### src/rtl/input_conditioner_if.sv
// Raw button/switch inputs and their conditioned outputs, bundled for the lab FSMs.
interface input_conditioner_if;
    logic btn_raw;
    logic sw_raw;
    logic btn_level;
    logic btn_rise;
    logic btn_fall;
    logic dir;
    logic dir_change;

    // Drives the raw inputs, consumes the conditioned levels and pulses.
    modport master (
        output btn_raw,
        output sw_raw,
        input  btn_level,
        input  btn_rise,
        input  btn_fall,
        input  dir,
        input  dir_change
    );

    // The conditioner itself.
    modport slave (
        input  btn_raw,
        input  sw_raw,
        output btn_level,
        output btn_rise,
        output btn_fall,
        output dir,
        output dir_change
    );
endinterface

### src/rtl/input_conditioner.sv
// Two-channel input conditioner: 2-flop synchronizer plus debounce FSM per channel.
// Channel 0 is the push-button, channel 1 is the direction switch.
module input_conditioner #(
    parameter int unsigned DEBOUNCE_CYCLES = 4,
    parameter int unsigned CNT_W           = 16
) (
    input  logic                clk,
    input  logic                reset,
    input_conditioner_if.slave  bus
);

    localparam int unsigned N_CH = 2;

    localparam logic [1:0] STABLE_LO = 2'd0;
    localparam logic [1:0] WAIT_HI   = 2'd1;
    localparam logic [1:0] STABLE_HI = 2'd2;
    localparam logic [1:0] WAIT_LO   = 2'd3;

    localparam logic [CNT_W-1:0] CNT_LAST = CNT_W'(DEBOUNCE_CYCLES - 1);

    logic [N_CH-1:0]            raw_c;
    logic [N_CH-1:0]            sync1_q;
    logic [N_CH-1:0]            sync2_q;
    logic [N_CH-1:0][1:0]       state_q;
    logic [N_CH-1:0][1:0]       state_d;
    logic [N_CH-1:0][CNT_W-1:0] cnt_q;
    logic [N_CH-1:0][CNT_W-1:0] cnt_d;
    logic [N_CH-1:0]            level_q;
    logic [N_CH-1:0]            level_d;
    logic [N_CH-1:0]            rise_q;
    logic [N_CH-1:0]            rise_d;
    logic [N_CH-1:0]            fall_q;
    logic [N_CH-1:0]            fall_d;
    logic                       dir_change_q;

    assign raw_c = {bus.sw_raw, bus.btn_raw};

    // Two-flop synchronizer chain on each raw input.
    always_ff @(posedge clk or negedge reset) begin
        if (!reset) begin
            sync1_q <= '0;
            sync2_q <= '0;
        end else begin
            sync1_q <= raw_c;
            sync2_q <= sync1_q;
        end
    end

    // Debounce state, counter and registered level/pulse outputs.
    always_ff @(posedge clk or negedge reset) begin
        if (!reset) begin
            state_q      <= '0;
            cnt_q        <= '0;
            level_q      <= '0;
            rise_q       <= '0;
            fall_q       <= '0;
            dir_change_q <= 1'b0;
        end else begin
            state_q      <= state_d;
            cnt_q        <= cnt_d;
            level_q      <= level_d;
            rise_q       <= rise_d;
            fall_q       <= fall_d;
            dir_change_q <= rise_d[1] | fall_d[1];
        end
    end

    // Next-state logic: a level change is accepted only after DEBOUNCE_CYCLES agreeing samples.
    always_comb begin
        state_d = state_q;
        cnt_d   = cnt_q;
        level_d = level_q;
        rise_d  = '0;
        fall_d  = '0;
        for (int c = 0; c < int'(N_CH); c++) begin
            case (state_q[c])
                STABLE_LO: begin
                    if (sync2_q[c]) begin
                        state_d[c] = WAIT_HI;
                        cnt_d[c]   = CNT_W'(1);
                    end else begin
                        cnt_d[c]   = '0;
                    end
                end
                WAIT_HI: begin
                    if (!sync2_q[c]) begin
                        state_d[c] = STABLE_LO;
                        cnt_d[c]   = '0;
                    end else if (cnt_q[c] == CNT_LAST) begin
                        state_d[c] = STABLE_HI;
                        cnt_d[c]   = '0;
                        level_d[c] = 1'b1;
                        rise_d[c]  = 1'b1;
                    end else begin
                        cnt_d[c]   = cnt_q[c] + CNT_W'(1);
                    end
                end
                STABLE_HI: begin
                    if (!sync2_q[c]) begin
                        state_d[c] = WAIT_LO;
                        cnt_d[c]   = CNT_W'(1);
                    end else begin
                        cnt_d[c]   = '0;
                    end
                end
                WAIT_LO: begin
                    if (sync2_q[c]) begin
                        state_d[c] = STABLE_HI;
                        cnt_d[c]   = '0;
                    end else if (cnt_q[c] == CNT_LAST) begin
                        state_d[c] = STABLE_LO;
                        cnt_d[c]   = '0;
                        level_d[c] = 1'b0;
                        fall_d[c]  = 1'b1;
                    end else begin
                        cnt_d[c]   = cnt_q[c] + CNT_W'(1);
                    end
                end
                default: begin
                    state_d[c] = STABLE_LO;
                    cnt_d[c]   = '0;
                    level_d[c] = 1'b0;
                end
            endcase
        end
    end

    assign bus.btn_level  = level_q[0];
    assign bus.btn_rise   = rise_q[0];
    assign bus.btn_fall   = fall_q[0];
    assign bus.dir        = level_q[1];
    assign bus.dir_change = dir_change_q;

endmodule

### src/flat_wrapper.sv
// flat-port wrapper written by rule: the top's interface ports become plain ports
module input_conditioner_flat 
#(
    parameter int unsigned DEBOUNCE_CYCLES = 4,
    parameter int unsigned CNT_W           = 16
)
  (clk, reset, bus_btn_raw, bus_sw_raw, bus_btn_level, bus_btn_rise, bus_btn_fall, bus_dir, bus_dir_change);
  input_conditioner_if bus_i ();
  input  logic clk;
  input  logic reset;
  input wire logic [$bits(bus_i.btn_raw)-1:0] bus_btn_raw;
  input wire logic [$bits(bus_i.sw_raw)-1:0] bus_sw_raw;
  output wire logic [$bits(bus_i.btn_level)-1:0] bus_btn_level;
  output wire logic [$bits(bus_i.btn_rise)-1:0] bus_btn_rise;
  output wire logic [$bits(bus_i.btn_fall)-1:0] bus_btn_fall;
  output wire logic [$bits(bus_i.dir)-1:0] bus_dir;
  output wire logic [$bits(bus_i.dir_change)-1:0] bus_dir_change;
  assign bus_i.btn_raw = bus_btn_raw;
  assign bus_i.sw_raw = bus_sw_raw;
  assign bus_btn_level = bus_i.btn_level;
  assign bus_btn_rise = bus_i.btn_rise;
  assign bus_btn_fall = bus_i.btn_fall;
  assign bus_dir = bus_i.dir;
  assign bus_dir_change = bus_i.dir_change;
  input_conditioner #(.DEBOUNCE_CYCLES(DEBOUNCE_CYCLES), .CNT_W(CNT_W)) u_core (.clk(clk), .reset(reset), .bus(bus_i));
endmodule
### config.mk
export PLATFORM = ihp-sg13g2
export DESIGN_NAME = input_conditioner_flat
export DESIGN_NICKNAME = d
export VERILOG_FILES = /design/src/rtl/input_conditioner_if.sv /design/src/rtl/input_conditioner.sv /design/src/flat_wrapper.sv
export SDC_FILE = /design/constraint.sdc
export NUM_CORES = 1
export LEC_CHECK = 0
export ABC_AREA = 1
export ABC_CLOCK_PERIOD_IN_PS = 1650
export BUFFER_PORTS_ARGS = -buffer_cell sg13g2_buf_2
export CORE_MARGIN = 20
export CORE_UTILIZATION = 50
export DETAILED_ROUTE_END_ITERATION = 16
export PLACE_DENSITY_LB_ADDON = 0.15
export SLEW_MARGIN = 5
export SYNTH_ARGS = -nofsm -noshare
export SYNTH_HDL_FRONTEND = slang
export SYNTH_SLANG_ARGS = --single-unit
### constraint.sdc
create_clock -name clk -period 1.65 [get_ports clk]
set_input_delay 0.2475 -clock clk [delete_from_list [all_inputs] [get_ports clk]]
set_output_delay 0.2475 -clock clk [all_outputs]
set_load 0.005 [all_outputs]
# Word-level counts from Yosys, hierarchy flattened
# Index checks and enable logic that the tools add are counted.
# totals
ff_bits	45
in_bits	4
elab_cells	92
out_inout_bits	5
# op_classes
mux	46
bitwise	1
n_eq_ne	24
n_reduce_logical	8
add_sub_neg	2
# ops
operator	n
16-bit one-hot mux with 4 select lines	2
16-bit two-way mux	6
16-bit by 1-bit adder with 16-bit output, second input constant	2
16-bit by 2-bit == test with 1-bit output, second input constant	2
2-bit two-way mux	12
1-bit two-way mux	22
2-bit by 1-bit != test with 1-bit output, second input constant	8
2-bit one-hot mux with 4 select lines	2
5-bit AND reduction	2
2-bit == test, second input constant	4
2-bit != test, second input constant	4
4-bit AND reduction	2
3-bit by 1-bit != test with 1-bit output, second input constant	2
3-bit != test, second input constant	2
2-bit by 1-bit == test with 1-bit output, second input constant	2
2-bit zero test	2
1-bit one-hot mux with 2 select lines	2
2-bit nonzero test	2
1-bit OR	1

# Depth between registers and ports, before layout
# Gate-level depths: netlist of run 1.
# depth
ltp_word	5
ltp_mapped	9
ltp_nobuf	9

# Least setup slack after synthesis of run 1
# No wires, ideal clock.
# synth_timing
path_kind	register to register
startpoint	register u_core.cnt_q[16] (netlist name)
endpoint	register u_core.cnt_q[31] (netlist name)
path_slack_ns	0.337
path_buffers	0
path_stages_with_launch	10
t_required_ns	1.531
setup_time_ns	0.119
synth_period_minus_slack_ns	1.313
arrival_time_ns	1.193
path_cell_list	dfrbpq_1 > nand2_2 > nor3_2 > nand4_1 > nor3_2 > nand4_1 > nor3_2 > nand2_2 > nand2b_2 > nor2b_2
# synth_rtl
element	line_no	text
start: declaration	input_conditioner.sv:26	logic [N_CH-1:0][CNT_W-1:0] cnt_q;
start signal: assignment	input_conditioner.sv:60	cnt_q <= cnt_d;

==> flow_summary.yaml, run 1 <==
synthesis:
  synth_seq_cells: 45
  yosysTopAreaCellShare: 0.613
  synth_area_per_cell_um2: 17.1
  synth_area_leader_cell: "dfrbpq_1"
  synthCells: 210
  synth-compound-area-share: 0.0252
  synth_nets: 214
  synth_comb_area_leader: "simple AND/OR/NAND/NOR gates"
  synth.area.mux_share: 0
  ys_types: 21
  yosysSeqAreaShare: 0.613
  yosys.area_share.simple: 0.298
  syn-cell-area_um2: 3590
  synth-xor-area-share: 0.00808
  synth.area.top_cells: "dfrbpq_1 61%, nor2_1 7.7%, nor3_1 6.8%, inv_1 5.1%, nor3_2 2.7%"
  ys_warn_count: 1
finish:
  finalNetCount: 248
  n_antenna_cell: 0
  post_layout_nonfiller_instances: 245
  n_fill_cell: 350
  drive_gt1_frac: 0.135
  syn_to_final_growth_pct: 9.24
clock_tree:
  cts_made_buffers: 9
  cts_tree: "built"
  clk_latency_ns: 0.22
  htree_levels: 3
  clk_path_buf_depth: 2
  cts_sinks: 45
  cts_root_buffer: "buf_4"
  cts_resized: 0
  clkTransAtPathRegs_ns: 0.05
  hold_buffers: 0
drt:
  vias: 1444
  detail_route.wl_per_cell_um: 20.6
  drt_iter0_drc: 71
  drt_first_pass_iters: 4
  detail-route-antenna-nets: 0
  vias_per_cell: 5.89
  drt_drc_violations_left: 0
  drt_wl_total_mm: 5.04
timing:
  slew_headroom: 0.885
  fin_hold_ws_ns: 0.114
  drv_fanout: 0
  setup_violations: 0
  tightest_slew_ns: 0.288
  final_max_slew_viol_count: 0
  tns_ns: 0
  fin_crit_sh: 0.932
  final.min_clock_period_ns: 1.54
  max_freq_mhz: 650
  fin_skew_ns: 0.00415
  hold_violations: 0
global_routing:
  gr-usage-all-layers: 0.0461
  grt_pass1_vias: 1484
  grt_max_degree: 9
  antenna_found_initial: 0
  overflow: 0
  grt_pass1_wl_mm: 8.27
die:
  dieArea_um2: 15600
  rows: 21
  core_um2: 6710
  pin_count: 9
  initial_utilization: 0.536
  nWellTaps: 0
  dieHeight_um: 125
  die_w_um: 125
worst_setup_path:
  path_cells: "nand2_2 > nor3_2 > nand4_1 > buf_2 > nor3_2 > nand4_1 > nor3_2 > nand2_2 > nand2b_2 > nor2b_2"
  worstSetupPathType: "reg -> reg"
  timing.critical_path.mode_cell: "nor3_2"
  arrival_ns: 1.64
  slowest_stage: "dfrbpq_1"
  cp_slowest_stage_delay_ns: 0.21
  endpoint_kind: "flop"
  required_ns: 1.75
  startpoint_type: "flop"
  critPathMaxFanout: 4
placement:
  numPlacedInstances: 225
  port_buffers: 8
  place.gp.congestion: 0.473
  place_hpwl_mm: 3.60
job:
  cap_violations: 0
power:
  ir_worst_vdd_uv: 3670
  power_density_nw_per_um2: 605
  p_leak_nw: 191
min_path:
  min_path_type: "in -> reg"
outcome:
  status: "complete, no violations"
layout by cell type, fill, tap and decap left out:
cell	netlist	final
xnor2_1	1	1
buf_2	0	10
nor2b_2	2	2
nand4_1	5	5
buf_4	0	9
nand2_1	13	13
nor4_1	7	7
buf_1	2	15
nor3_2	6	6
nand2_2	4	4
nand3_1	4	4
or4_1	2	2
nand2b_2	2	2
inv_1	34	37
nor2_1	38	38
a21oi_1	3	3
and2_1	1	1
nand2b_1	2	2
dfrbpq_1	45	45
xor2_1	1	1
o21ai_1	7	7
nor2b_1	4	4
nor3_1	27	27
cell type report:
cell class	instances	area, µm²	area share
Inverter	34	185	0.0471
Clock buffer	9	131	0.0333
Timing Repair Buffer	25	200	0.0508
Sequential cell	45	2200	0.561
Multi-Input combinational cell	129	1190	0.303
Clock inverter	3	16.3	0.00416
logic make-up after synthesis:
logic type,Yosys count
DFF,45
xor gates and xnor gates,2
AOI/OAI and AO/OA,10
and+or+nand+nor,117
buffers and inverters,36
synthesized netlist by cell type:
cell type	count
a21oi_1	3
and2_1	1
buf_1	2
dfrbpq_1	45
inv_1	34
nand2_1	13
nand2_2	4
nand2b_1	2
nand2b_2	2
nand3_1	4
nand4_1	5
nor2_1	38
nor2b_1	4
nor2b_2	2
nor3_1	27
nor3_2	6
nor4_1	7
o21ai_1	7
or4_1	2
xnor2_1	1
xor2_1	1
timing repair:
| item | 4_1_cts | 5_1_grt |
|---|---|---|
| setup endpoints to repair | 0 | 3 |
| endpoints found under the hold margin | 0 | 0 |
| setup buffers | 0 | 8 |
state kept, by name (all words and copies together) (netlist names):
signal and cells:
u_core.bus.dir_change 1, u_core.cnt_q 32, u_core.fall_q 1, u_core.level_q 2, u_core.rise_q 1, u_core.state_q 4
u_core.sync1_q 2, u_core.sync2_q 2
power by group:
part	total, mW	internal, mW	switching (mW)
clock network	0.432	0.206	0.226
registers	1.69	1.63	0.0596
logic	0.250	0.0803	0.170
total	2.38	1.92	0.456
worst max-delay path: cells and delay by family, from the launching register on:
family / cells / cell delay [ns]
simple gates: 9 / 1.09
flops: 1 / 0.21
buf+inv: 1 / 0.11
through the flow:
| stage | power [mW] | utilization | setup slack (ns) | area, µm² |
|---|---|---|---|---|
| final | 2.38 | 0.585 | 0.112 | 3930 |
| after global routing | 2.47 | 0.585 | -0.0151 | 3930 |
| after CTS | 2.40 | 0.577 | 0.0776 | 3870 |
| after detailed placement | 1.96 | 0.555 | 0.129 | 3720 |
| after global placement | 1.95 | 0.555 | 0.229 | 3720 |
| after floorplan | 1.86 | - | 0.337 | 3590 |
metal layers:
metal   track usage  wire [µm]
Metal4            0         39
Metal2        0.119       2900
Metal3       0.0710       2110
Metal5            0          0
path summary, 6_finish.rpt:
path / endpoint / slack, ns / start / cells after the start
setup / recovery: u_core.cnt_q[31] / 0.11 / u_core.cnt_q[16] / 10
hold / removal: u_core.sync1_q[0] / 0.11 / bus_btn_raw / 1
setup reg to reg: u_core.cnt_q[31] / 0.11 / u_core.cnt_q[16] / 10
hold reg to reg: u_core.sync2_q[1] / 0.19 / u_core.sync1_q[1] / 0
max in group asynchronous: u_core.cnt_q[10] / 0.92 / reset / 3
min in group asynchronous: u_core.sync1_q[0] / 0.27 / reset / 1
Note: power is estimated with default switching activity, not from simulation.
==> run 2, diff against run 1 <==
REMOVE_ABC_BUFFERS = 1   (was unset)
==> run 2 against run 1 <==
Against the previous run:
- global-route usage barely moved
- critical endpoint is now u_core.cnt_q[15]
- count of clock-buffer cells in the layout did not move
- core utilization fell by 0.54 points
- clock skew fell by 0.00063 ns
- largest power group unchanged
- maximum frequency rose by 0.74%
- critical path depth did not move
- worst hold slack got worse by 0.0074 ns
==> flow_summary.yaml, run 2 (same netlist as run 1, synthesis figures left out) <==
finish:
  multi_input_area_um2: 1190
  largest_register_ff_count: 32
  utilization: 0.580
  largestRegisters: "u_core.cnt_q: 32 flops, u_core.state_q: 4 flops"
  syn_to_final_growth_pct: 8.23
  post_layout_nonfiller_instances: 240
  n_antenna_cell: 0
  register_area_um2: 2200
  layout_common_cells: "45 x dfrbpq_1, 38 x nor2_1, 37 x inv_1"
  top_register: "u_core.cnt_q"
  final_common_cell: "dfrbpq_1"
  drive_gt1_frac: 0.138
  fin_area_um2: 3890
  n_fill_cell: 350
  finalNetCount: 243
power:
  netSwitchingFraction: 0.192
  clockPowerShare: 0.185
  power_frac_seq: 0.711
  power_density_nw_per_um2: 611
  p_total_mw: 2.38
  internal_power_mw: 1.92
  power.switching_uw: 455
  ir_worst_vdd_uv: 3590
  p_leak_nw: 195
  combPwrFrac: 0.104
drt:
  drt_iter0_drc: 68
  drt_first_pass_iters: 4
  vias_per_cell: 5.99
  detail_route.wl_per_cell_um: 20.2
  drt_wl_total_mm: 4.85
  detail-route-antenna-nets: 0
  drt_drc_violations_left: 0
  vias: 1438
placement:
  place.gp.congestion: 0.484
  numPlacedInstances: 224
  place_hpwl_mm: 3.63
  place_area_um2: 3710
  port_buffers: 8
  pre_cts_ws_ns: 0.116
clock_tree:
  hold_buffers: 0
  cts_resized: 0
  cts_root_buffer: "buf_4"
  clkTransAtPathRegs_ns: 0.05
  clk_latency_ns: 0.22
  cts_setup_buffers: 0
  htree_levels: 3
  clk_path_buf_depth: 2
  cts_sinks: 45
  cts_made_buffers: 9
  cts_tree: "built"
worst_setup_path:
  timing.critical_path.mode_cell: "nor3_2"
  cp_slowest_stage_delay_ns: 0.22
  worstSetupPathType: "reg -> reg"
  path_cells: "nand2_2 > nor3_2 > nand4_1 > nor3_2 > nand4_1 > buf_2 > nor3_2 > nand2_2 > nand2b_2 > nor2b_2"
  critPathMaxFanout: 4
  required_ns: 1.76
  arrival_ns: 1.63
  endpoint_kind: "flop"
  startpoint_type: "flop"
  cpLargestDelayFamily: "simple AND/OR/NAND/NOR gates"
  worstPathBufferInverterCount: 1
  slowest_stage: "nand4_1"
die:
  initial_utilization: 0.536
  pin_count: 9
  dieArea_um2: 15600
  dieHeight_um: 125
  nWellTaps: 0
  core_um2: 6710
  rows: 21
  die_w_um: 125
timing:
  tns_ns: 0
  fin_skew_ns: 0.00352
  fin_hold_ws_ns: 0.106
  final.min_clock_period_ns: 1.53
  tightest_slew_ns: 0.290
  max_freq_mhz: 655
  fin_crit_sh: 0.925
  final_max_slew_viol_count: 0
  hold_violations: 0
  drv_fanout: 0
  finalWorstSetupSlack_ns: 0.123
  setup_violations: 0
  slew_headroom: 0.884
global_routing:
  use_metal4: 0
  grt_pass1_vias: 1424
  grt_max_degree: 9
  grtUsagemetal3: 0.0712
  overflow: 0
  gr-usage-all-layers: 0.0457
  grtUsagemetal2: 0.117
  grt_pass1_wl_mm: 8.06
  busiest_layer: "Metal2"
  antenna_found_initial: 0
outcome:
  status: "complete, no violations"
min_path:
  min_path_type: "in -> reg"
job:
  cap_violations: 0
run 2: cell count changes in the layout (fill, tap and decap cells not counted):
cell / previous run / this run
buf_1: 15 / 10
run 2: worst paths after layout:
path                              startpoint                 to  slack, ns  cells after the start
setup / recovery             u_core.cnt_q[0]   u_core.cnt_q[15]       0.12                     10
hold / removal                    bus_sw_raw  u_core.sync1_q[1]       0.11                      1
setup reg to reg             u_core.cnt_q[0]   u_core.cnt_q[15]       0.12                     10
hold reg to reg            u_core.sync1_q[1]  u_core.sync2_q[1]       0.20                      0
max in group asynchronous              reset   u_core.fall_q[0]       0.93                      3
min in group asynchronous              reset  u_core.sync1_q[1]       0.26                      1
run 2: worst reg2reg max path, stage delays in order (launching register included):
cell and delay (ns):
dfrbpq_1 0.21, nand2_2 0.09, nor3_2 0.14, nand4_1 0.22, nor3_2 0.17, nand4_1 0.13, buf_2 0.11, nor3_2 0.13
nand2_2 0.09, nand2b_2 0.04, nor2b_2 0.09
run 2: power groups by stage:
stage | Combinational, mW | Sequential [mW] | Clock [mW]
5_1_grt | 0.285 | 1.69 | 0.496
6_report | 0.247 | 1.69 | 0.439
2_1_floorplan | 0.154 | 1.70 | 0
3_5_place_dp | 0.252 | 1.71 | 0
3_3_place_gp | 0.239 | 1.70 | 0
4_1_cts | 0.252 | 1.69 | 0.454
run 2: cell type report:
class | count | area share
inverter | 34 | 0.0476
clock inverter | 3 | 0.00420
clock buffer | 9 | 0.0336
timing repair buffer | 20 | 0.0420
multi-input combinational | 129 | 0.306
sequential | 45 | 0.567
run 2: metal layers:
metal | share of wire | wire (µm) | up-vias
Metal1 | - | - | 776
Metal3 | 0.45 | 2160 | 17
Metal4 | 0.011 | 53 | 0
Metal5 | 0 | 0 | -
Metal2 | 0.54 | 2640 | 645
==> run 3, diff against run 2 <==
CELL_PAD_IN_SITES_DETAIL_PLACEMENT = 0   (was unset)
CELL_PAD_IN_SITES_GLOBAL_PLACEMENT = 1   (was unset)
CORE_UTILIZATION = 48   (was 50)
==> run 3 against run 2 <==
Against the previous run:
- sequential share of layout area fell by 0.39 points
- core utilization fell by 3.2 points
- via count fell by 0.28%
- maximum frequency fell by 2.7%
- largest cell class unchanged
==> flow_summary.yaml, run 3 (same netlist as run 1, synthesis figures left out) <==
finish:
  syn_to_final_growth_pct: 8.99
  final_common_cell: "dfrbpq_1"
  largest_register_ff_count: 32
  n_fill_cell: 399
  layout_common_cells: "45 x dfrbpq_1, 38 x nor2_1, 37 x inv_1"
  post_layout_nonfiller_instances: 244
  largestRegisters: "u_core.cnt_q: 32 flops, u_core.state_q: 4 flops"
  n_antenna_cell: 0
  top_register: "u_core.cnt_q"
  finalNetCount: 247
  drive_gt1_frac: 0.131
power:
  netSwitchingFraction: 0.191
  power_frac_seq: 0.713
  combPwrFrac: 0.103
  power.switching_uw: 452
  ir_worst_vdd_uv: 5010
  p_total_mw: 2.37
  power_density_nw_per_um2: 606
  internal_power_mw: 1.92
  p_leak_nw: 217
  clockPowerShare: 0.184
worst_setup_path:
  slowest_stage: "nand4_1"
  timing.critical_path.mode_cell: "nor3_2"
  worstSetupPathType: "reg -> reg"
  crit-reg2reg-launch: "u_core.cnt_q[0]"
  r2r-end: "u_core.cnt_q[14]"
  startpoint_type: "flop"
  critPathMaxFanout: 4
  r2r_cells: 9
  arrival_ns: 1.68
  ff2ff_setup_slack_ns: 0.08
  required_ns: 1.76
  cp_slowest_stage_delay_ns: 0.23
  path_cells: "nand2_2 > nor3_2 > nand4_1 > nor3_2 > nand4_1 > nor3_2 > buf_2 > o21ai_1 > nor2b_1"
  endpoint_kind: "flop"
placement:
  port_buffers: 8
  numPlacedInstances: 225
  place_hpwl_mm: 3.63
  place.gp.congestion: 0.474
clock_tree:
  clkTransAtPathRegs_ns: 0.05
  clk_path_buf_depth: 2
  htree_levels: 3
  clk_latency_ns: 0.23
  cts_root_buffer: "buf_4"
  hold_buffers: 0
  cts_tree: "built"
  cts_made_buffers: 9
  cts_sinks: 45
global_routing:
  grt_pass1_vias: 1444
  grt_max_degree: 9
  gr-usage-all-layers: 0.0462
  grt_pass1_wl_mm: 8.22
  antenna_found_initial: 0
  overflow: 0
timing:
  fin_crit_sh: 0.951
  drv_fanout: 0
  fin_skew_ns: 0.00583
  setup_violations: 0
  hold_violations: 0
  final_max_slew_viol_count: 0
  final.min_clock_period_ns: 1.57
  rsz0062_at_grt: "true"
  tightest_slew_ns: 0.259
  max_freq_mhz: 637
  slew_headroom: 0.897
die:
  dieHeight_um: 127
  pin_count: 9
  dieArea_um2: 16000
  core_um2: 7150
  rows: 22
  die_w_um: 127
  initial_utilization: 0.503
  nWellTaps: 0
min_path:
  min_path_type: "in -> reg"
  min_from: "bus_sw_raw"
  whs_path_depth: 1
  holdPathEnd: "u_core.sync1_q[1]"
drt:
  drt_first_pass_iters: 4
  drt_iter0_drc: 67
  vias_per_cell: 5.88
  detail_route.wl_per_cell_um: 19.9
  detail-route-antenna-nets: 0
  drt_drc_violations_left: 0
  vias: 1434
  drt_wl_total_mm: 4.86
outcome:
  status: "complete, no violations"
job:
  cap_violations: 0
==> run 3: cell types whose count changed in the layout (fill, tap and decap cells not counted) <==
cell and delta:
buf_2 -1, buf_1 +5
==> run 3: stage by stage <==
stage / util / area (µm²) / setup WS, ns / hold WS [ns] / setup TNS, ns
after CTS: 0.541 / 3860 / 0.0841 / 0.0944 / 0
final: 0.548 / 3920 / 0.0806 / 0.104 / 0
after global placement: 0.520 / 3720 / 0.150 / 0.184 / 0
after detailed placement: 0.520 / 3720 / 0.0906 / 0.184 / 0
after floorplan: - / 3580 / 0.337 / 0.184 / 0
after global routing: 0.548 / 3920 / -0.0277 / 0.0779 / -0.0605
==> run 3: worst max-delay path by stage <==
stage                     startpoint                to  slack [ns]  cells past startpoint
floorplan           u_core.cnt_q[16]  u_core.cnt_q[31]        0.34                      9
global placement     u_core.cnt_q[0]  u_core.cnt_q[15]        0.15                      9
detailed placement   u_core.cnt_q[0]  u_core.cnt_q[15]        0.09                      9
CTS                  u_core.cnt_q[0]  u_core.cnt_q[15]        0.08                      9
global route         u_core.cnt_q[0]  u_core.cnt_q[14]       -0.03                      9
finish               u_core.cnt_q[0]  u_core.cnt_q[14]        0.08                      9
==> run 3: area by class of cell <==
class / instances / area, µm² / area share
clock buffers: 9 / 131 / 0.0333
clock inverters: 3 / 16.3 / 0.00417
inverters: 34 / 185 / 0.0472
multi-input cells: 129 / 1190 / 0.304
flip-flops and latches: 45 / 2200 / 0.563
repair buffers: 24 / 191 / 0.0486
==> run 3: layer usage <==
layer | track usage | part of all wire | routed length [µm]
Metal5 | 0 | 0 | 0
Metal4 | 0 | 0.016 | 80
Metal3 | 0.0655 | 0.38 | 1870
Metal2 | 0.128 | 0.60 | 2910
==> run 3: repair_timing <==
| action | 4_1_cts | 5_1_grt |
|---|---|---|
| gates resized for setup | 0 | 0 |
| hold endpoints to repair | 0 | 0 |
| endpoints found under the setup margin | 0 | 2 |
| setup buffers | 0 | 7 |
==> run 3: power by group through the flow <==
| stage | sequential [mW] | clock (mW) | combinational, mW |
|---|---|---|---|
| finish | 1.69 | 0.436 | 0.245 |
| global route | 1.70 | 0.484 | 0.284 |
| global placement | 1.71 | 0 | 0.246 |
| floorplan | 1.70 | 0 | 0.154 |
| detailed placement | 1.71 | 0 | 0.247 |
| CTS | 1.69 | 0.453 | 0.252 |
==> run 3: critical path: cells and delay by family (launching register included) <==
kind,cells,cell delay [ns]
and+or+nand+nor,7,1.06
DFF,1,0.21
buffers and inverters,1,0.12
AOI/OAI and AO/OA,1,0.06
